[src/rtl/alu_pkg.sv]
// Shared ALU definitions.
//   - mul_state_t   : state of the sequential multiplier (IDLE/CALC/DONE)
//   - BOOTH_*       : radix-4 Booth digit encoding, {sign, magnitude[1:0]}
//   - booth_recode  : 3-bit multiplier window -> Booth digit
//   - HI/LO split   : bit ranges of the upper and lower halves of a
//                     double-width result, shared with the divider and
//                     the register file
package alu_pkg;

    localparam int XLEN = 32;

    // {HI, LO} split of a 2*XLEN-bit product or quotient/remainder pair.
    localparam int HI_MSB = 2*XLEN - 1;
    localparam int HI_LSB = XLEN;
    localparam int LO_MSB = XLEN - 1;
    localparam int LO_LSB = 0;

    typedef enum logic [1:0] {
        IDLE = 2'd0,
        CALC = 2'd1,
        DONE = 2'd2
    } mul_state_t;

    // Bit 2 is the sign, bits 1:0 the magnitude (0, 1 or 2).
    typedef logic [2:0] booth_digit_t;

    localparam booth_digit_t BOOTH_ZERO = 3'b000;
    localparam booth_digit_t BOOTH_POS1 = 3'b001;
    localparam booth_digit_t BOOTH_POS2 = 3'b010;
    localparam booth_digit_t BOOTH_NEG1 = 3'b101;
    localparam booth_digit_t BOOTH_NEG2 = 3'b110;

    // Window is {b[2i+1], b[2i], b[2i-1]}; digit = -2*w2 + w1 + w0.
    function automatic booth_digit_t booth_recode(input logic [2:0] window);
        booth_digit_t digit;
        case (window)
            3'b001, 3'b010: digit = BOOTH_POS1;
            3'b011:         digit = BOOTH_POS2;
            3'b100:         digit = BOOTH_NEG2;
            3'b101, 3'b110: digit = BOOTH_NEG1;
            default:        digit = BOOTH_ZERO;
        endcase
        return digit;
    endfunction

endpackage

[src/rtl/booth_r4_encoder.sv]
// Radix-4 Booth partial-product generator (combinational).
// Ports:
//   window          in  3        low three bits of the multiplier accumulator
//   multiplicand    in  W        signed operand A
//   partial_product out W+2      digit * A, sign-extended to W+2 bits
// W+2 bits are enough for the extreme case -2 * (-2^(W-1)) = 2^W.
import alu_pkg::*;

module booth_r4_encoder #(
    parameter int DATA_WIDTH = XLEN
) (
    input  logic [2:0]            window,
    input  logic [DATA_WIDTH-1:0] multiplicand,
    output logic [DATA_WIDTH+1:0] partial_product
);

    booth_digit_t          digit;
    logic [DATA_WIDTH+1:0] a_ext;
    logic [DATA_WIDTH+1:0] magnitude;

    always_comb begin
        digit = booth_recode(window);
        a_ext = {{2{multiplicand[DATA_WIDTH-1]}}, multiplicand};
        case (digit[1:0])
            2'b01:   magnitude = a_ext;
            2'b10:   magnitude = {a_ext[DATA_WIDTH:0], 1'b0};
            default: magnitude = '0;
        endcase
        partial_product = digit[2] ? -magnitude : magnitude;
    end

endmodule

[src/rtl/mul_booth_seq.sv]
// Sequential signed multiplier, radix-4 Booth, two multiplier bits per clock.
// Ports:
//   clock         in   1     rising-edge clock
//   clear         in   1     synchronous active-high reset, beats start
//   start         in   1     request; operands latched when accepted (IDLE/DONE)
//   multiplicand  in   W     signed operand A
//   multiplier    in   W     signed operand B
//   busy          out  1     high while in CALC
//   done          out  1     one-cycle pulse when result is updated
//   result        out  2W    signed product {HI, LO}, held until next completion
//   state         out  enum  current FSM state, for observation
// Handshake: a request is taken on any edge where start=1 and state is IDLE
// or DONE; start has no effect in CALC. done marks the single cycle in which
// a fresh result is first visible. W must be even and >= 4.
import alu_pkg::*;

module mul_booth_seq #(
    parameter int DATA_WIDTH = XLEN
) (
    input  logic                      clock,
    input  logic                      clear,
    input  logic                      start,
    input  logic [DATA_WIDTH-1:0]     multiplicand,
    input  logic [DATA_WIDTH-1:0]     multiplier,
    output logic                      busy,
    output logic                      done,
    output logic [2*DATA_WIDTH-1:0]   result,
    output mul_state_t                state
);

    localparam int STEPS = DATA_WIDTH / 2;
    localparam int CNT_W = $clog2(STEPS);
    localparam int UP_W  = DATA_WIDTH + 2;       // partial-product adder width
    localparam int ACC_W = 2*DATA_WIDTH + 3;     // {upper, B, guard}

    logic [DATA_WIDTH-1:0] a_reg;
    logic [ACC_W-1:0]      acc;
    logic [ACC_W-1:0]      acc_next;
    logic [UP_W-1:0]       partial_product;
    logic [UP_W-1:0]       upper_sum;
    logic [CNT_W-1:0]      count;
    logic                  last_step;

    booth_r4_encoder #(
        .DATA_WIDTH (DATA_WIDTH)
    ) u_encoder (
        .window          (acc[2:0]),
        .multiplicand    (a_reg),
        .partial_product (partial_product)
    );

    // Add the partial product into the upper part, then shift the whole
    // accumulator arithmetically so the next window sits at acc[2:0].
    // Bits shifted out of the bottom are the consumed multiplier bits; the
    // product accumulates from the top down into acc[2W:1].
    always_comb begin
        upper_sum = acc[ACC_W-1 -: UP_W] + partial_product;
        acc_next  = $signed({upper_sum, acc[DATA_WIDTH:0]}) >>> 2;
        last_step = (count == CNT_W'(STEPS - 1));
    end

    always_ff @(posedge clock) begin
        if (clear) begin
            state  <= IDLE;
            busy   <= 1'b0;
            done   <= 1'b0;
            result <= '0;
            count  <= '0;
            acc    <= '0;
            a_reg  <= '0;
        end else begin
            case (state)
                IDLE, DONE: begin
                    busy <= 1'b0;
                    done <= 1'b0;
                    if (start) begin
                        a_reg <= multiplicand;
                        count <= '0;
                        if (multiplicand == '0 || multiplier == '0) begin
                            // Zero operand: product known now, no CALC pass.
                            acc    <= '0;
                            result <= '0;
                            done   <= 1'b1;
                            state  <= DONE;
                        end else begin
                            acc   <= {{UP_W{1'b0}}, multiplier, 1'b0};
                            busy  <= 1'b1;
                            state <= CALC;
                        end
                    end else begin
                        state <= IDLE;
                    end
                end

                CALC: begin
                    acc   <= acc_next;
                    count <= count + 1'b1;
                    if (last_step) begin
                        // Drop the guard bit; upper sign bits are redundant
                        // since the product always fits in 2W bits.
                        result <= acc_next[2*DATA_WIDTH:1];
                        busy   <= 1'b0;
                        done   <= 1'b1;
                        state  <= DONE;
                    end
                end

                default: begin
                    busy  <= 1'b0;
                    done  <= 1'b0;
                    state <= IDLE;
                end
            endcase
        end
    end

endmodule
[config.mk]
export PLATFORM = asap7
export DESIGN_NAME = mul_booth_seq
export DESIGN_NICKNAME = d
export VERILOG_FILES = /design/src/rtl/alu_pkg.sv /design/src/rtl/booth_r4_encoder.sv /design/src/rtl/mul_booth_seq.sv
export SDC_FILE = /design/constraint.sdc
export NUM_CORES = 1
export LEC_CHECK = 0
export ABC_AREA = 1
export BUFFER_PORTS_ARGS = -buffer_cell BUFx2_ASAP7_75t_R
export CORE_MARGIN = 1
export CORE_UTILIZATION = 55
export CORNER = BC
export DETAILED_ROUTE_END_ITERATION = 8
export GPL_TIMING_DRIVEN = 0
export MAX_ROUTING_LAYER = M5
export PLACE_DENSITY_LB_ADDON = 0.3
export SYNTH_ARGS = -nofsm -noshare
export SYNTH_HDL_FRONTEND = slang
export SYNTH_SLANG_ARGS = --single-unit
[constraint.sdc]
# times in ps, capacitances in fF
create_clock -name clock -period 540 [get_ports clock]
set_input_delay 54 -clock clock [delete_from_list [all_inputs] [get_ports clock]]
set_output_delay 54 -clock clock [all_outputs]
set_load 1 [all_outputs]
[asap7_excerpts/config.mk]
# Excerpt of asap7/config.mk
# A value set with ?= is a default, which the design's own settings replace.
export DONT_USE_CELLS          = *x1p*_ASAP7* *xp*_ASAP7*
export DONT_USE_CELLS          += SDF* ICG*
export MIN_ROUTING_LAYER       ?= M2
export MIN_CLK_ROUTING_LAYER   ?= M4
export MAX_ROUTING_LAYER       ?= M7
[asap7_excerpts/tech.lef]
# Excerpt of asap7/lef/asap7_tech_1x_201209.lef
LAYER M1
  TYPE ROUTING ;
  DIRECTION VERTICAL ;
  PITCH 0.036 ;
  WIDTH 0.018 ;
END M1
LAYER M2
  TYPE ROUTING ;
  DIRECTION HORIZONTAL ;
  WIDTH 0.018 ;
  PITCH 0.045 0.036 ;
END M2
LAYER M3
  TYPE ROUTING ;
  DIRECTION VERTICAL ;
  PITCH 0.036 ;
  WIDTH 0.018 ;
END M3
LAYER M4
  TYPE ROUTING ;
  DIRECTION HORIZONTAL ;
  PITCH 0.048 ;
  WIDTH 0.024 ;
END M4
LAYER M5
  TYPE ROUTING ;
  DIRECTION VERTICAL ;
  PITCH 0.048 ;
  WIDTH 0.024 ;
END M5
LAYER M6
  TYPE ROUTING ;
  DIRECTION HORIZONTAL ;
  PITCH 0.064 ;
  WIDTH 0.032 ;
END M6
LAYER M7
  TYPE ROUTING ;
  DIRECTION VERTICAL ;
  PITCH 0.064 ;
  WIDTH 0.032 ;
  TYPE ROUTING ;
  DIRECTION VERTICAL ;
END M7
# Excerpt of asap7/lef/asap7sc7p5t_28_R_1x_220121a.lef
SITE asap7sc7p5t
  CLASS CORE ;
  SIZE 0.054 BY 0.270 ;
END asap7sc7p5t
[asap7_excerpts/setRC.tcl]
# Excerpt of asap7/setRC.tcl
# Resistance in kohm and capacitance in fF, per um of wire. Final timing uses extracted values instead.
set_layer_rc -layer M2 -resistance 4.62311E-02 -capacitance 1.84542E-01
set_layer_rc -layer M3 -resistance 3.63251E-02 -capacitance 1.53955E-01
set_layer_rc -layer M4 -resistance 2.03083E-02 -capacitance 1.89434E-01
set_layer_rc -layer M5 -resistance 1.93005E-02 -capacitance 1.71593E-01
set_layer_rc -layer M6 -resistance 1.18619E-02 -capacitance 1.76146E-01
set_layer_rc -layer M7 -resistance 1.25311E-02 -capacitance 1.47030E-01
set_wire_rc -signal -resistance 3.23151E-02 -capacitance 1.73323E-01
set_wire_rc -clock -resistance 5.13971E-02 -capacitance 1.44549E-01
[asap7_excerpts/cells.lib]
/* Parts of the Liberty data used for synthesis and timing (excerpt, values as in the source).
   Cells: for some kinds of gate, the type with the most total area after synthesis of run 1. It
   also covers part of the worst setup path after synthesis of run 1. Some of that path's arcs have
   their delay table, with only the index points near the path's slews and loads. Of an arc's
   conditions, only those that set its delay on the path are kept. All files have the units and
   conditions of the first. Other cells, attributes and tables are omitted. */
/* asap7/lib/NLDM/asap7sc7p5t_AO_RVT_FF_nldm_211120.lib.gz */
library (asap7sc7p5t_AO_RVT_FF_nldm_211120) {
  delay_model : table_lookup;
  capacitive_load_unit (1,ff);
  leakage_power_unit : "1pW";
  time_unit : "1ps";
  voltage_unit : "1V";
  input_threshold_pct_fall : 50;
  input_threshold_pct_rise : 50;
  nom_temperature : 0;
  nom_voltage : 0.77;
  output_threshold_pct_fall : 50;
  output_threshold_pct_rise : 50;
  slew_lower_threshold_pct_fall : 10;
  slew_lower_threshold_pct_rise : 10;
  slew_upper_threshold_pct_fall : 90;
  slew_upper_threshold_pct_rise : 90;
  operating_conditions (PVT_0P77V_0C) {
    process : 1;
    temperature : 0;
    voltage : 0.77;
  }
  cell (AOI21x1_ASAP7_75t_R) {
    area : 0.11664;
    leakage_power () {
      value : 80.7926;
    }
    pin (Y) {
      direction : output;
      function : "(!A1 * !B) + (!A2 * !B)";
      max_capacitance : 23.04;
    }
    pin (A1) {
      direction : input;
      capacitance : 1.23979;
    }
    pin (A2) {
      direction : input;
      capacitance : 1.08977;
    }
    pin (B) {
      direction : input;
      capacitance : 1.24162;
    }
  }
}
/* asap7/lib/NLDM/asap7sc7p5t_INVBUF_RVT_FF_nldm_220122.lib.gz */
library (asap7sc7p5t_INVBUF_RVT_FF_nldm_211120) {
  lu_table_template (delay_template_7x7_x1) {
    variable_1 : input_net_transition;
    variable_2 : total_output_net_capacitance;
  }
  cell (BUFx6f_ASAP7_75t_R) {
    area : 0.1458;
    pin (Y) {
      direction : output;
      function : "A";
      max_capacitance : 184.32;
      timing () {
        related_pin : "A";
        timing_sense : positive_unate;
        timing_type : combinational;
        cell_rise (delay_template_7x7_x1) {
          index_1 ("10, 20");
          index_2 ("2.88, 5.76, 11.52, 23.04");
          values ( \
            "12.7552, 14.4453, 17.3573, 22.7503", \
            "15.2904, 17.0001, 19.9247, 25.3504" \
          );
        }
      }
    }
    pin (A) {
      direction : input;
      capacitance : 1.33316;
    }
  }
  cell (INVx2_ASAP7_75t_R) {
    area : 0.05832;
    pin (Y) {
      direction : output;
      function : "!A";
      max_capacitance : 92.16;
      timing () {
        related_pin : "A";
        timing_sense : negative_unate;
        timing_type : combinational;
        cell_rise (delay_template_7x7_x1) {
          index_1 ("10, 20, 40");
          index_2 ("1.44, 2.88");
          values ( \
            "6.27745, 8.52927", \
            "8.25895, 11.2629", \
            "10.978, 14.9511" \
          );
        }
      }
    }
    pin (A) {
      direction : input;
      capacitance : 1.32045;
    }
  }
}
/* asap7/lib/NLDM/asap7sc7p5t_OA_RVT_FF_nldm_211120.lib.gz */
library (asap7sc7p5t_OA_RVT_FF_nldm_211120) {
  lu_table_template (delay_template_7x7_x1) {
    variable_1 : input_net_transition;
    variable_2 : total_output_net_capacitance;
  }
  cell (OAI21x1_ASAP7_75t_R) {
    area : 0.11664;
    leakage_power () {
      value : 91.5746;
    }
    pin (Y) {
      direction : output;
      function : "(!A1 * !A2) + (!B)";
      max_capacitance : 46.08;
      timing () {
        related_pin : "B";
        timing_sense : negative_unate;
        timing_type : combinational;
        when : "(!A1 * A2)";
        cell_rise (delay_template_7x7_x1) {
          index_1 ("5, 10, 20");
          index_2 ("1.44, 2.88, 5.76, 11.52");
          values ( \
            "5.54415, 7.57303, 11.4357, 19.1459", \
            "7.0775, 9.24196, 13.1404, 20.8487", \
            "9.28714, 12.1151, 16.6274, 24.3531" \
          );
        }
      }
    }
    pin (A1) {
      direction : input;
      capacitance : 1.23921;
    }
    pin (A2) {
      direction : input;
      capacitance : 1.07892;
    }
    pin (B) {
      direction : input;
      capacitance : 1.37889;
    }
  }
}
/* asap7/lib/NLDM/asap7sc7p5t_SIMPLE_RVT_FF_nldm_211120.lib.gz */
library (asap7sc7p5t_SIMPLE_RVT_FF_nldm_250407) {
  lu_table_template (delay_template_7x7) {
    variable_1 : input_net_transition;
    variable_2 : total_output_net_capacitance;
  }
  cell (NAND2x1_ASAP7_75t_R) {
    area : 0.08748;
    cell_leakage_power : 73.0228;
    leakage_power () {
      value : 73.0228;
    }
    pin (Y) {
      direction : output;
      function : "(!A) + (!B)";
      max_capacitance : 46.08;
      timing () {
        related_pin : "A";
        timing_sense : negative_unate;
        timing_type : combinational;
        cell_rise (delay_template_7x7) {
          index_1 ("10, 20");
          index_2 ("1.44, 2.88");
          values ( \
            "11.4082, 15.3268", \
            "14.6909, 18.764" \
          );
        }
      }
    }
    pin (A) {
      direction : input;
      capacitance : 1.07898;
    }
    pin (B) {
      direction : input;
      capacitance : 1.08055;
    }
  }
  cell (NOR2x1_ASAP7_75t_R) {
    area : 0.08748;
    cell_leakage_power : 45.8729;
    leakage_power () {
      value : 45.8729;
    }
    pin (Y) {
      direction : output;
      function : "(!A * !B)";
      max_capacitance : 46.08;
      timing () {
        related_pin : "B";
        timing_sense : negative_unate;
        timing_type : combinational;
        cell_fall (delay_template_7x7) {
          index_1 ("5, 10, 20");
          index_2 ("0.72, 1.44, 2.88, 5.76");
          values ( \
            "5.76459, 7.58798, 11.061, 17.8188", \
            "7.09374, 9.07232, 12.5792, 19.3799", \
            "8.81029, 11.4265, 15.6103, 22.5113" \
          );
        }
      }
    }
    pin (A) {
      direction : input;
      capacitance : 1.08944;
    }
    pin (B) {
      direction : input;
      capacitance : 1.10419;
    }
  }
  cell (XOR2x2_ASAP7_75t_R) {
    area : 0.16038;
    pin (Y) {
      direction : output;
      function : "(A * !B) + (!A * B)";
      max_capacitance : 92.16;
      timing () {
        related_pin : "A";
        timing_sense : non_unate;
        timing_type : combinational;
        cell_rise (delay_template_7x7) {
          index_1 ("5, 10, 20");
          index_2 ("1.44, 2.88, 5.76");
          values ( \
            "23.4709, 26.0977, 30.5693", \
            "24.9618, 27.5928, 32.0635", \
            "27.5547, 30.1879, 34.6614" \
          );
        }
      }
    }
    pin (A) {
      direction : input;
      capacitance : 0.995826;
    }
    pin (B) {
      direction : input;
      capacitance : 1.08174;
    }
  }
}
/* asap7/lib/NLDM/asap7sc7p5t_SEQ_RVT_FF_nldm_220123.lib */
library (asap7sc7p5t_SEQ_RVT_FF_nldm_220123) {
  lu_table_template (delay_template_7x7) {
    variable_1 : input_net_transition;
    variable_2 : total_output_net_capacitance;
  }
  cell (DFFHQNx1_ASAP7_75t_R) {
    area : 0.2916;
    leakage_power () {
      value : 150.698;
    }
    pin (QN) {
      direction : output;
      function : "IQN";
      max_capacitance : 46.08;
      timing () {
        related_pin : "CLK";
        timing_sense : non_unate;
        timing_type : rising_edge;
        cell_rise (delay_template_7x7) {
          index_1 ("5, 10");
          index_2 ("0.72, 1.44");
          values ( \
            "33.7549, 37.0862", \
            "35.3278, 38.6193" \
          );
        }
      }
    }
    pin (CLK) {
      direction : input;
      capacitance : 0.52201;
    }
    pin (D) {
      direction : input;
      capacitance : 0.62135;
    }
    ff (IQN,IQNN) {
      clocked_on : "CLK";
      next_state : "!D";
    }
  }
}
-- The excerpt's cells in the synthesized netlist of run 1
- instances and area (library cell ; count ; total area (um2)):
    DFFHQNx1 ; 167 ; 48.697
    AOI21x1 ; 190 ; 22.162
    NAND2x1 ; 186 ; 16.271
    OAI21x1 ; 123 ; 14.347
    NOR2x1 ; 149 ; 13.035
    XOR2x2 ; 24 ; 3.849
    BUFx6f ; 6 ; 0.875
    INVx2 ; 13 ; 0.758
    types not in the excerpt (29) ; 816 ; 70.261
    total ; 1674 ; 190.254

-- Worst setup path after synthesis of run 1, arc by arc
No wires, ideal clock.
- path kind: reg2reg
- clock arrival at the launching flip-flop: 0.0 ps
- arcs (library cell ; arc ; transitions ; slew at the input (ps) ; fanout ; load (fF) ; cell delay (ps) ; arrival at the output (ps)):
    DFFHQNx1 ; CLK->QN ; rise->rise ; 0.0 ; 1 ; 1.33 ; 35.1 ; 35.1
    BUFx6f ; A->Y ; rise->rise ; 16.7 ; 7 ; 8.04 ; 17.3 ; 52.4
    XOR2x2 ; B->Y ; rise->rise ; 11.6 ; 8 ; 8.50 ; 36.8 ; 89.1
    NAND2x1 ; B->Y ; rise->fall ; 29.4 ; 1 ; 1.38 ; 10.8 ; 100.0
    OAI21x1 ; B->Y ; fall->rise ; 14.2 ; 5 ; 5.22 ; 13.8 ; 113.8
    INVx1 ; A->Y ; rise->fall ; 39.6 ; 4 ; 5.26 ; 25.6 ; 139.4
    NAND2x2 ; A->Y ; fall->rise ; 33.1 ; 5 ; 8.18 ; 26.3 ; 165.7
    NOR3x2 ; B->Y ; rise->fall ; 34.1 ; 3 ; 3.60 ; 18.8 ; 184.5
    NAND3x1 ; A->Y ; fall->rise ; 23.0 ; 2 ; 2.16 ; 16.8 ; 201.3
    NAND2x1 ; B->Y ; rise->fall ; 22.9 ; 2 ; 1.99 ; 11.8 ; 213.1
    XOR2x2 ; A->Y ; fall->rise ; 15.5 ; 3 ; 2.82 ; 28.9 ; 242.0
    NAND2x1 ; B->Y ; rise->fall ; 13.1 ; 2 ; 2.27 ; 10.5 ; 252.5
    NAND2x1 ; A->Y ; fall->rise ; 16.0 ; 2 ; 2.19 ; 15.5 ; 268.0
    NOR2x1 ; B->Y ; rise->fall ; 19.7 ; 3 ; 4.15 ; 18.5 ; 286.5
    INVx1 ; A->Y ; fall->rise ; 27.5 ; 1 ; 2.04 ; 15.1 ; 301.7
    NOR2x2 ; A->Y ; rise->fall ; 18.9 ; 2 ; 2.37 ; 11.9 ; 313.6
    INVx2 ; A->Y ; fall->rise ; 13.0 ; 2 ; 2.18 ; 8.1 ; 321.7
    NOR2x1 ; B->Y ; rise->fall ; 9.8 ; 1 ; 1.38 ; 8.9 ; 330.6
    OAI21x1 ; B->Y ; fall->rise ; 14.2 ; 2 ; 2.18 ; 9.3 ; 339.8
    NAND2x1 ; B->Y ; rise->fall ; 20.0 ; 2 ; 2.17 ; 11.9 ; 351.7
    AOI21x1 ; A2->Y ; fall->rise ; 15.6 ; 1 ; 1.38 ; 11.7 ; 363.4
    OAI21x1 ; B->Y ; rise->fall ; 17.1 ; 2 ; 2.18 ; 12.8 ; 376.2
    AOI21x1 ; A2->Y ; fall->rise ; 16.3 ; 1 ; 0.62 ; 9.6 ; 385.8
- arrival time: 385.8 ps
- data required time: 524.8 ps
- slack: 139.1 ps

==> results of run 1 <==
==> cell type report <==
cell class / instances / share of cell area [%]
Tap cell: 136 / 1.88
Inverter: 284 / 6.02
Sequential cell: 167 / 23.1
Clock inverter: 7 / 0.582
Multi-Input combinational cell: 1142 / 58.2
Buffer: 81 / 3.09
Timing Repair Buffer: 135 / 4.68
Clock buffer: 25 / 2.46
==> routing by layer <==
metal / wire length (µm) / vias up / global-route usage, % / part of all wire, %
M1: - / 5816 / - / -
M2: 1640 / 8012 / 29.0 / 36
M3: 2230 / 924 / 26.1 / 50
M4: 469 / 145 / 3.37 / 10
M5: 157 / 0 / 3.46 / 3.5
M6: 0 / 0 / - / 0
M7: 0 / - / - / 0
==> power groups by stage <==
stage,clock [mW],sequential (mW),combinational (mW)
global route,0.497,0.558,0.665
global placement,0,0.571,0.630
CTS,0.483,0.557,0.638
detailed placement,0,0.572,0.637
finish,0.482,0.556,0.641
floorplan,0,0.569,0.544
==> synth_stat cells (2+ instances only) <==
cell type,count
BUFx2_ASAP7_75t_R,68
INVx2_ASAP7_75t_R,13
AOI21x1_ASAP7_75t_R,190
NAND2x2_ASAP7_75t_R,24
NOR2x1_ASAP7_75t_R,149
OA211x2_ASAP7_75t_R,33
OR5x1_ASAP7_75t_R,4
NOR3x2_ASAP7_75t_R,2
OR4x1_ASAP7_75t_R,15
NAND2x1_ASAP7_75t_R,186
NAND3x1_ASAP7_75t_R,31
AO21x1_ASAP7_75t_R,102
OR2x2_ASAP7_75t_R,3
DFFHQNx1_ASAP7_75t_R,167
MAJx2_ASAP7_75t_R,4
AOI22x1_ASAP7_75t_R,5
BUFx6f_ASAP7_75t_R,6
NOR3x1_ASAP7_75t_R,16
INVx1_ASAP7_75t_R,269
XOR2x2_ASAP7_75t_R,24
INVx3_ASAP7_75t_R,2
AND3x1_ASAP7_75t_R,39
AND2x2_ASAP7_75t_R,24
OAI21x1_ASAP7_75t_R,123
OAI22x1_ASAP7_75t_R,10
OA21x2_ASAP7_75t_R,100
AOI211x1_ASAP7_75t_R,2
AO32x1_ASAP7_75t_R,31
BUFx4f_ASAP7_75t_R,2
XNOR2x2_ASAP7_75t_R,6
NOR2x2_ASAP7_75t_R,14
BUFx3_ASAP7_75t_R,5
==> worst max path at each step <==
stage / end / slack, ps
2_1_floorplan: result[55] / 139
3_3_place_gp: result[55] / 101
3_5_place_dp: result[55] / 97
4_1_cts: acc[56] / 93
5_1_grt: result[63] / 74
6_report: acc[56] / 89
==> tightest hold or removal path: stages <==
cell and delay [ps]:
BUFx2_ASAP7_75t_R 13, OAI21x1_ASAP7_75t_R 9, AOI21x1_ASAP7_75t_R 6
==> logic make-up after synthesis <==
logic type,Yosys count,synth area share (%)
AO/OA/AOI/OAI,597,34.6
adder cells (fa/ha/maj),5,0.383
AND/OR/NAND/NOR,509,26.8
flip-flops,167,25.6
buffers and inverters,365,10.1
XOR/XNOR,31,2.62
==> per-stage QoR <==
| stage | instance area, µm² | setup slack [ps] | std cells |
|---|---|---|---|
| after detailed placement | 204 | 96.9 | 1944 |
| after global routing | 210 | 73.5 | 1977 |
| final | 210 | 88.8 | 1977 |
| after CTS | 210 | 92.6 | 1977 |
| after global placement | 204 | 101 | 1944 |
| after floorplan | 190 | 139 | 1674 |
==> metrics.md, run 1 <==
| Metric | Value |
|---|---|
| Iter 0 DRT Violations | `approximately 200` |
| Full die area | `between 400 and 500 µm²` |
| Storage cell area | `48.7 µm²` |
| # setup viols final | `0` |
| Critical Path RT | `~600 ps` |
| Number of nets in the layout | `1896` |
| Sequential share of power | `33.1%` |
| Switching fraction of total power | `37.9%` |
| Switching power summed over all nets | `roughly 0.64 mW` |
| Average vias per placed instance | `approximately 7.5` |
| Total negative slack | `0 ps` |
| Reg2reg end | `acc[56]` |
| Number of global-route vias before repair | `between 10000 and 15000` |
| Clock tree buffer depth | `2` |
| Fin Hold WS | `about 3 ps` |
| Max stage delay on crit path | `roughly 38 ps` |
| Syn Nets | `roughly 1700` |
| Number of hold-slack violations in the final timing report | `0` |
| Clock tree skew after final layout | `between 6 and 7 ps` |
| Data arrival time of the critical path | `just over 500 ps` |
| Number of cells traversed by the worst register-to-register path | `22` |
| Final core utilization | `between 60% and 70%` |
| Commonest register cell after synthesis | `DFFHQNx1_ASAP7_75t_R` |
| Number of maximum-capacitance violations | `0` |
| Combinational cell fraction of total power | `about two fifths` |
| Cell Area, Synth | `roughly 190 µm²` |
| Vert. Die Dim | `20.6 µm` |
| Synthesized area per cell | `~0.11 µm²` |
| Clock-pin slew on the worst setup and hold paths | `16 ps` |
| Placer's final routability congestion estimate | `0.666` |
| Critical path peak fanout | `8` |
| Vias | `14897` |
| Final period utilization | `between 80% and 90%` |
| Max Transition Viols Final | `0` |
| Hold depth | `3` |
| Pwr/cell area | `7980 nW/µm²` |
| Remaining antenna violation count | `0` |
| Area share of the largest cell type after synthesis | `about 26%` |
| # DRC | `0` |
| Asr flop ratio synth | `0%` |
| First-pass GRT wire length | `about 7 mm` |
| Cts-stage hold buffer count | `1` |
| Outcome | `finished clean` |
| Number of rows created at floorplan | `68` |
| Cell Int Power | `roughly 1.0 mW` |
| Clock Sinks | `between 150 and 200` |
| CTS Root Cell | `BUFx4_ASAP7_75t_R` |
| Yosys Warn Count | `1` |
| Maximum number of pins on one net before global-route repair | `17` |
| Number of different library cells in the post-synthesis netlist | `37` |
| Sum of internal, switching and leakage power | `roughly 1.7 mW` |
| Core Footprint | `around 340 µm²` |
| WS Path Type | `reg -> reg` |
| Period minus WS final | `between 400 and 500 ps` |
| Most common cell after layout, fill and taps aside | `INVx1_ASAP7_75t_R` |
| Transition at the pin with the smallest max-transition slack | `73.4 ps` |
| Flop2flop setup slack | `89 ps` |
| CTS Buf Count | `17` |
| Total congestion overflow | `0` |
| Worst-path cell chain | `BUFx6f -> OAI21x1 -> NAND2x2 -> OAI21x1 -> INVx1 -> NAND2x2 -> NOR3x2 -> NAND3x1 -> NAND2x1 -> XOR2x2 -> NAND2x1 -> NAND2x1 -> NOR2x1 -> INVx1 -> NOR2x2 -> INVx2 -> NOR2x1 -> OAI21x1 -> NAND2x1 -> AOI21x1 -> OAI21x1 -> AOI21x1` |
| Lkg Pwr | `135 nW` |
| Post-synthesis register bit count | `167` |
| Drt total wl | `4.50 mm` |
| Sequential area share after synthesis | `about a quarter` |
| H-tree depth | `4` |
| Capturing element type of the critical path | `flop` |
| Setup bufs post-CTS | `0` |
| Highest attainable clock frequency | `2220 MHz` |
| HPWL reported at the end of detailed placement | `roughly 3.7 mm` |
| Synthesized instance count | `1674` |
| Initial Util | `a little under three fifths` |
| FILL cells | `~1900` |
| Area overhead of the layout relative to synthesis | `10.6%` |
| Total stage count of the critical path | `22` |
| Post-cts gate resize count | `0` |
| Unrepaired setup endpoints after global routing | `false` |
| Total buffers and inverters traversed by the critical path | `4` |
| Worst reg2reg startpoint | `acc[0]` |
| Cells taking the most area after synthesis | `DFFHQNx1_ASAP7_75t_R (26%), AOI21x1_ASAP7_75t_R (12%), NAND2x1_ASAP7_75t_R (8.6%)` |
| I/O pin count | `approximately 140` |
| Diode insertion count for antenna repair | `0` |
| First-pass DRT Iterations | `4` |
| Overall track demand over capacity in global routing | `~17%` |
| Origin of the worst setup path | `acc[0]` |
| I/O Buffers | `between 100 and 150` |
| Die extent in x | `about 20 µm` |
| Most frequent cells in the layout | `INVx1_ASAP7_75t_R (269), BUFx2_ASAP7_75t_R (205), AOI21x1_ASAP7_75t_R (190)` |
| Family with the most delay on the worst path | `simple AND/OR/NAND/NOR gates` |
| Kind of start point of the critical path | `flop` |
| CTS tree | `done` |
| Number of flip-flops under the largest register name | `65` |
| Type of the tightest min-delay check | `in -> reg` |
| Clock Power Share | `around 29%` |
| Hold Path End | `a_reg[22]` |
| Critical Path Slowest Stage Cell | `DFFHQNx1_ASAP7_75t_R` |
| Launch instance of the worst min-delay path | `multiplicand[22]` |
| Insertion delay of the later-clocked pin in the worst-skew pair | `roughly 67 ps` |
| Max-slew headroom at the worst pin | `between 70 and 80%` |
| Fraction of final layout cells sized beyond drive strength 1 | `27.1%` |
| Routed length per placed instance | `roughly 2.3 µm` |
| Library cell occupying the most area in the post-synthesis netlist | `DFFHQNx1_ASAP7_75t_R` |
| Max IR drop VDD | `3.27 mV` |
| Area of the multi-input gates | `around 120 µm²` |
Power figures use the tool's default switching activity.
==> inputs of run 2 (changes only) <==
--- a/config.mk
+++ b/config.mk
@@ -5,7 +5,7 @@
 export SDC_FILE = /design/constraint.sdc
 export NUM_CORES = 1
 export LEC_CHECK = 0
-export ABC_AREA = 1
+export ABC_AREA = 0
 export BUFFER_PORTS_ARGS = -buffer_cell BUFx2_ASAP7_75t_R
 export CORE_MARGIN = 1
 export CORE_UTILIZATION = 55
==> constraint.sdc (replaced) <==
# times in ps, capacitances in fF
create_clock -name clock -period 380 [get_ports clock]
set_input_delay 38 -clock clock [delete_from_list [all_inputs] [get_ports clock]]
set_output_delay 38 -clock clock [all_outputs]
set_load 1 [all_outputs]
==> metrics.md, run 2 <==
| Metric | Value |
|---|---|
| Outcome | `complete, but fails checks` |
| Violations in the final reports | `negative setup slack` |
| Lkg Pwr | `157 nW (+16%)` |
| Critical Path Slowest Stage Cell | `DFFHQNx1_ASAP7_75t_R` |
| Vias | `15093 (+1.3%)` |
| Library cell occupying the most area in the post-synthesis netlist | `DFFHQNx1_ASAP7_75t_R` |
| HPWL reported at the end of detailed placement | `3.55 mm (-4.5%)` |
| Unrepaired setup endpoints after global routing | `true` |
| Placer's final routability congestion estimate | `0.695 (+4.4%)` |
| Number of placed instances with taps included | `1746 (-10%)` |
| Vert. Die Dim | `20.4 µm (-0.92%)` |
| Commonest register cell after synthesis | `DFFHQNx1_ASAP7_75t_R` |
| Cell Area, Synth | `186 µm² (-2.0%)` |
| # DRC | `0 (unchanged)` |
| Synthesized area per cell | `0.126 µm² (+11%)` |
| Post-synthesis register bit count | `167 (unchanged)` |
| Setup slack of the critical path after layout | `-64.7 ps (-153 ps)` |
| Drt total wl | `4.54 mm (+0.87%)` |
| I/O pin count | `135 (unchanged)` |
| Max Transition Viols Final | `0 (unchanged)` |
| GRT Max-Usage Layer | `M2` |
| Number of different library cells in the post-synthesis netlist | `46 (+24%)` |
| Data arrival time of the critical path | `506 ps (+3 ps)` |
| Iter 0 DRT Violations | `383 (+90%)` |
| Total congestion overflow | `0 (unchanged)` |
| CTS Root Cell | `BUFx4_ASAP7_75t_R` |
| Initial Util | `56.1% (+0.18 points)` |
| Worst-path cell chain | `BUFx6f -> BUFx12f -> INVx5 -> AOI211x1 -> OA31x2 -> OR4x2 -> OR3x1 -> BUFx6f -> OA21x2 -> XNOR2x1 -> XNOR2x1 -> OR3x1 -> AND2x2 -> OA211x2 -> OR5x1 -> AND2x2 -> AO221x1` |
| H-tree depth | `4 (unchanged)` |
| Capturing element type of the critical path | `flop` |
| Number of hold-slack violations in the final timing report | `0 (unchanged)` |
| Wire length the detailed router placed on M2 | `1.69 mm (+3.1%)` |
| Most frequent cells in the layout | `BUFx2_ASAP7_75t_R (250), DFFHQNx1_ASAP7_75t_R (167), INVx1_ASAP7_75t_R (165)` |
| Post-route standard cell area excluding fillers | `218 µm² (+3.4%)` |
| Clock-pin slew on the worst setup and hold paths | `16 ps (about the same)` |
| Number of maximum-capacitance violations | `0 (unchanged)` |
| Asr flop ratio synth | `0% (unchanged)` |
| Top cells by count, synth | `DFFHQNx1_ASAP7_75t_R (167), INVx1_ASAP7_75t_R (166), OA211x2_ASAP7_75t_R (120)` |
| # setup viols final | `51 (+51)` |
| Fraction of final layout cells sized beyond drive strength 1 | `51.6% (+25 points)` |
| Average vias per placed instance | `8.06 (+6.9%)` |
| Most common cell after layout, fill and taps aside | `BUFx2_ASAP7_75t_R` |
| Highest attainable clock frequency | `2250 MHz (+1.5%)` |
| Kind of start point of the critical path | `flop` |
| Number of global-route vias before repair | `13451 (-2.8%)` |
| Routed length per placed instance | `2.42 µm (+6.5%)` |
| Max stage delay on crit path | `47 ps (+9 ps)` |
| Post-layout instance count excluding filler cells | `1873 (-5.3%)` |
| Period minus WS final | `445 ps (-6.57 ps)` |
| I/O Buffers | `134 (unchanged)` |
| M3 track demand over resource | `27.2% (+1.1 points)` |
| M2 track demand over resource in global routing | `29.8% (+0.80 points)` |
| Clock Sinks | `167 (unchanged)` |
| Most frequent cell after synthesis | `DFFHQNx1_ASAP7_75t_R` |
| Type of the tightest min-delay check | `in -> reg` |
| First-pass DRT Iterations | `4 (unchanged)` |
| Overall track demand over capacity in global routing | `16.8% (+0.20 points)` |
| First-pass GRT wire length | `6.90 mm (-1.1%)` |
| Max-slew headroom at the worst pin | `77.6% (+0.58 points)` |
| Number of rows created at floorplan | `67 (-1.5%)` |
| Remaining antenna violation count | `0 (unchanged)` |
| Total cell area at the placement stage | `201 µm² (-1.7%)` |
| Cells taking the most area after synthesis | `DFFHQNx1_ASAP7_75t_R (26%), OA211x2_ASAP7_75t_R (7.5%), XNOR2x2_ASAP7_75t_R (6.1%)` |
| Area overhead of the layout relative to synthesis | `16.7%` |
| CTS tree | `done` |
| M3 wirelength from detailed routing | `2.23 mm (about the same)` |
| WS Path Type | `reg -> reg` |
| Syn Nets | `1546 (-11%)` |
| Clock tree buffer depth | `2 (unchanged)` |
| Die extent in x | `20.4 µm (-0.92%)` |
| Full die area | `417 µm² (-1.8%)` |
| Pwr/cell area | `9910 nW/µm² (+24%)` |
| CTS Buf Count | `17 (unchanged)` |
| Number of nets in the layout | `1794 (-5.4%)` |
| Clock tree skew after final layout | `6.30 ps (+0.0922 ps)` |
| Sequential area share after synthesis | `26.1% (+0.53 points)` |
| Maximum number of pins on one net before global-route repair | `20 (+3)` |
| M4 GRT Util | `2.65% (-0.72 points)` |
| Diode insertion count for antenna repair | `0 (unchanged)` |
| Core Footprint | `332 µm² (-2.3%)` |
| Critical Path RT | `441 ps (-150 ps)` |
| Number of flip-flops under the largest register name | `65 (unchanged)` |
| Yosys Warn Count | `1 (unchanged)` |
| Synthesized instance count | `1478 (-12%)` |
| Area share of the largest cell type after synthesis | `26.1% (+0.53 points)` |
| Transition at the pin with the smallest max-transition slack | `71.6 ps (-1.84 ps)` |
| Max IR drop VDD | `4.04 mV (+24%)` |
| M4 wire len | `500 µm (+6.6%)` |
| Critical path peak fanout | `11 (+3)` |
| Insertion delay of the later-clocked pin in the worst-skew pair | `66 ps (about the same)` |
| Final period utilization | `117% (+33 points)` |
[run 2: changes by cell type after synthesis, moves of 55 or more]
cell / before / now
OAI21x1_ASAP7_75t_R: 123 / 59
OA211x2_ASAP7_75t_R: 33 / 120
OR2x2_ASAP7_75t_R: 3 / 58
AND2x2_ASAP7_75t_R: 24 / 82
XNOR2x2_ASAP7_75t_R: 6 / 71
NOR2x1_ASAP7_75t_R: 149 / 78
INVx1_ASAP7_75t_R: 269 / 166
NAND2x1_ASAP7_75t_R: 186 / 69
OR3x1_ASAP7_75t_R: 1 / 61
AO21x1_ASAP7_75t_R: 102 / 39
AOI21x1_ASAP7_75t_R: 190 / 14
[run 2: repair_timing]
action                                  in CTS  in global routing
cloned                                       2                  0
gates resized for setup                     42                  6
endpoints found under the hold margin       37                  0
endpoints found under the setup margin      47                 52
setup buffers                               43                 15
pin swaps                                   57                 26
hold buffers                                37                  0
[run 2: power by group]
| part | switching (mW) | total (mW) | internal, mW | leakage (nW) |
|---|---|---|---|---|
| combinational | 0.377 | 0.733 | 0.356 | 125 |
| clock | 0.342 | 0.685 | 0.343 | 5.56 |
| sequential | 0.0342 | 0.738 | 0.704 | 27.3 |
[run 2: final cells by class]
cell class / instances / area (µm²)
plain buffers: 111 / 10.0
clock buffers: 19 / 4.04
clock inverters: 13 / 3.44
fillers: 1697 / 115
inverters: 168 / 7.44
multi-input cells: 1030 / 122
flip-flops and latches: 167 / 48.7
well taps: 134 / 3.91
repair buffers: 231 / 18.1
[run 2: path summary, 6_finish.rpt]
path                   from         end  slack [ps]  depth (start not counted)
max reg2reg          acc[1]  result[61]         -65                         17
max                  acc[1]  result[61]         -65                         17
min          multiplier[31]     acc[32]           4                          4
min reg2reg      result[59]  result[59]          46                          2
[run 2: per-layer routing]
layer  vias up  share of wire, %
M6           0                 0
M7           -                 0
M5           0               2.5
M2        8159                37
M4         100                11
M3        1048                49
M1        5786                 -
[run 2: worst max-delay path, delay by kind of cell, from the launching register on]
family          cells  cell delay [ps]
buf+inv             4               65
compound gates      5              112
flops               1               47
simple gates        6              166
xor+xnor            2               39
[run 2: logic make-up after synthesis]
logic type	count (synthesis)	synth area share (%)
simple gates	445	22.0
fa+ha+maj	22	1.59
flops	167	26.1
buf+inv	281	8.74
compound gates	471	33.6
xor+xnor	92	7.93
[run 2: per-stage QoR]
step | setup TNS [ps] | setup slack, ps | hold WS, ps | utilization [%] | power, mW
after floorplan | -900 | -46.7 | 46.5 | - | 1.33
after global placement | -2325 | -82.8 | 45.8 | 60.4 | 1.41
after detailed placement | -2354 | -83.6 | 46.0 | 60.4 | 1.42
after CTS | -1936 | -62.2 | 1.31 | 65.1 | 2.14
after global routing | -2691 | -72.5 | 0.891 | 65.5 | 2.20
final | -2284 | -64.7 | 3.80 | 65.5 | 2.16
==> inputs of run 3 (changes only) <==
--- a/config.mk
+++ b/config.mk
@@ -13,7 +13,7 @@
 export DETAILED_ROUTE_END_ITERATION = 8
 export GPL_TIMING_DRIVEN = 0
 export MAX_ROUTING_LAYER = M5
-export PLACE_DENSITY_LB_ADDON = 0.3
+export PLACE_DENSITY = 0.87
 export SYNTH_ARGS = -nofsm -noshare
 export SYNTH_HDL_FRONTEND = slang
 export SYNTH_SLANG_ARGS = --single-unit
==> constraint.sdc (replaced) <==
# times in ps, capacitances in fF
create_clock -name clock -period 369 [get_ports clock]
set_input_delay 36.9 -clock clock [delete_from_list [all_inputs] [get_ports clock]]
set_output_delay 36.9 -clock clock [all_outputs]
set_load 1 [all_outputs]
==> metrics.md, run 3 (synthesis gave the netlist of run 2 again) <==
| Metric | Value |
|---|---|
| Final period utilization | `120% (+2.8 points)` |
| Core Footprint | `332 µm² (unchanged)` |
| Critical Path RT | `425 ps (-16 ps)` |
| Number of rows created at floorplan | `67 (unchanged)` |
| CTS Buf Count | `17 (unchanged)` |
| Total buffers and inverters traversed by the critical path | `3 (-1)` |
| Critical Path Slowest Stage Cell | `DFFHQNx1_ASAP7_75t_R` |
| Number of placed instances with taps included | `1746 (unchanged)` |
| # setup viols final | `49 (-3.9%)` |
| Vert. Die Dim | `20.4 µm (unchanged)` |
| Transition at the pin with the smallest max-transition slack | `61.9 ps (-9.69 ps)` |
| Post-route standard cell area excluding fillers | `221 µm² (+1.5%)` |
| Initial Util | `56.1% (unchanged)` |
| Switching power summed over all nets | `0.783 mW (+3.9%)` |
| Pre-CTS worst setup slack | `-92.3 ps (-8.74 ps)` |
| Number of nets in the layout | `1825 (+1.7%)` |
| Max IR drop VDD | `3.99 mV (-1.1%)` |
| # DRC | `0 (unchanged)` |
| H-tree depth | `4 (unchanged)` |
| Type of the tightest min-delay check | `in -> reg` |
| Die extent in x | `20.4 µm (unchanged)` |
| Sequential share of power | `33.7% (-0.5 points)` |
| Insertion delay of the later-clocked pin in the worst-skew pair | `67 ps (about the same)` |
| Most common cell after layout, fill and taps aside | `BUFx2_ASAP7_75t_R` |
| Total cell area at the placement stage | `201 µm² (unchanged)` |
| Clock tree skew after final layout | `5.79 ps (-0.513 ps)` |
| I/O Buffers | `134 (unchanged)` |
| Clock-pin slew on the worst setup and hold paths | `16 ps (about the same)` |
| Max stage delay on crit path | `45 ps (-2 ps)` |
| Cell Int Power | `1.47 mW (+5.0%)` |
| Clock Power Share | `30.5% (-1.3 points)` |
| Data arrival time of the critical path | `498 ps (-7 ps)` |
| Average vias per placed instance | `8.27 (+2.6%)` |
| Number of global-route vias before repair | `13831 (+2.8%)` |
| Drt total wl | `4.79 mm (+5.6%)` |
| Number of maximum-capacitance violations | `0 (unchanged)` |
| Number of flip-flops under the largest register name | `65 (unchanged)` |
| Maximum number of pins on one net before global-route repair | `19 (-5.0%)` |
| Setup slack of the critical path after layout | `-73.0 ps (-8.32 ps)` |
| Fraction of final layout cells sized beyond drive strength 1 | `52.8% (+1.2 points)` |
| Period minus WS final | `442 ps (-2.68 ps)` |
| Placer's final routability congestion estimate | `0.715 (+2.8%)` |
| Post-layout instance count excluding filler cells | `1903 (+1.6%)` |
| Violations in the final reports | `negative setup slack` |
| Area overhead of the layout relative to synthesis | `18.5%` |
| First-pass GRT wire length | `7.15 mm (+3.5%)` |
| Clock tree buffer depth | `2 (unchanged)` |
| CTS Root Cell | `BUFx4_ASAP7_75t_R` |
| Highest attainable clock frequency | `2260 MHz (+0.61%)` |
| First-pass DRT Iterations | `4 (unchanged)` |
| Switching fraction of total power | `34.7% (-0.25 points)` |
| Remaining antenna violation count | `0 (unchanged)` |
| CTS tree | `done` |
| Diode insertion count for antenna repair | `0 (unchanged)` |
| Final core utilization | `66.5% (+1.0 points)` |
| Number of hold-slack violations in the final timing report | `0 (unchanged)` |
| Lkg Pwr | `161 nW (+2.4%)` |
| Most frequent cells in the layout | `BUFx2_ASAP7_75t_R (249), DFFHQNx1_ASAP7_75t_R (167), INVx1_ASAP7_75t_R (165)` |
| Combinational cell fraction of total power | `35.7% (+1.7 points)` |
| WS Path Type | `reg -> reg` |
| HPWL reported at the end of detailed placement | `3.51 mm (-1.2%)` |
| Unrepaired setup endpoints after global routing | `true` |
| Capturing element type of the critical path | `flop` |
| Family with the most delay on the worst path | `simple AND/OR/NAND/NOR gates` |
| Clock Sinks | `167 (unchanged)` |
| Routed length per placed instance | `2.52 µm (+4.0%)` |
| Vias | `15738 (+4.3%)` |
| Max Transition Viols Final | `0 (unchanged)` |
| Total negative slack | `-2406 ps (-122 ps)` |
| Pwr/cell area | `10200 nW/µm² (+3.0%)` |
| Kind of start point of the critical path | `flop` |
| Overall track demand over capacity in global routing | `17.4% (+0.57 points)` |
| Iter 0 DRT Violations | `417 (+8.9%)` |
| Critical path peak fanout | `7 (-4)` |
| Total congestion overflow | `0 (unchanged)` |
| Outcome | `complete, but fails checks` |
| Worst-path cell chain | `BUFx6f -> OR3x1 -> AND2x4 -> BUFx6f -> OA31x2 -> OR4x2 -> BUFx3 -> OA31x2 -> XNOR2x2 -> XNOR2x2 -> OR4x1 -> OR3x1 -> OA221x2 -> OAI21x1 -> XOR2x2 -> AO32x1 -> AND2x2` |
| Fin Hold WS | `3.85 ps (+0.0493 ps)` |
| I/O pin count | `135 (unchanged)` |
| Sum of internal, switching and leakage power | `2.26 mW (+4.6%)` |
| Max-slew headroom at the worst pin | `80.7% (+3.0 points)` |
| Full die area | `417 µm² (unchanged)` |
==> run 3: cell types whose count changed in the layout (fill, tap and decap cells not counted), moves of 2 or more <==
cell,before,now
BUFx3_ASAP7_75t_R,68,89
BUFx6f_ASAP7_75t_R,12,19
BUFx4f_ASAP7_75t_R,5,9
NAND2x1_ASAP7_75t_R,67,63
NAND2x2_ASAP7_75t_R,2,6
AND3x1_ASAP7_75t_R,24,22
AND3x4_ASAP7_75t_R,0,2
INVx8_ASAP7_75t_R,3,1
==> run 3: cell type report <==
type | instances | area, µm²
multi-input cells | 1030 | 122
fillers | 1386 | 111
clock inverters | 12 | 3.21
flip-flops and latches | 167 | 48.7
clock buffers | 19 | 4.04
well taps | 134 | 3.91
inverters | 168 | 7.44
plain buffers | 112 | 10.2
repair buffers | 261 | 21.1
==> run 3: tightest hold or removal path: cells and delay by family <==
family / cells / cell delay [ps]
AO/OA/AOI/OAI: 1 / 21
buffers and inverters: 2 / 24
==> run 3: path summary, 6_finish.rpt <==
| path | startpoint | endpoint | slack [ps] | cells after the start |
|---|---|---|---|---|
| max | acc[2] | acc[55] | -73 | 17 |
| min | multiplicand[1] | a_reg[1] | 4 | 3 |
| max reg2reg | acc[2] | acc[55] | -73 | 17 |
| min reg2reg | result[59] | result[59] | 46 | 2 |
==> run 3: power by group through the flow <==
stage	Clock (mW)	Combinational [mW]	Sequential [mW]
2_1_floorplan	0	0.590	0.777
3_3_place_gp	0	0.668	0.782
3_5_place_dp	0	0.676	0.783
4_1_cts	0.686	0.756	0.760
5_1_grt	0.707	0.824	0.762
6_report	0.689	0.806	0.761
==> run 3: layer usage <==
layer / routed length [µm] / share of wire, % / global-route usage, %
M5: 117 / 2.4 / 3.01
M3: 2460 / 51 / 28.8
M6: 0 / 0 / -
M4: 620 / 13 / 3.01
M7: 0 / 0 / -
M2: 1600 / 33 / 29.6
==> run 3: timing repair <==
action | in CTS | in global routing
hold buffers | 37 | 1
endpoints found under the setup margin | 51 | 50
endpoints found under the hold margin | 37 | 1
pin swaps | 66 | 73
cloned | 0 | 3
gates resized for setup | 40 | 25
setup buffers | 50 | 36
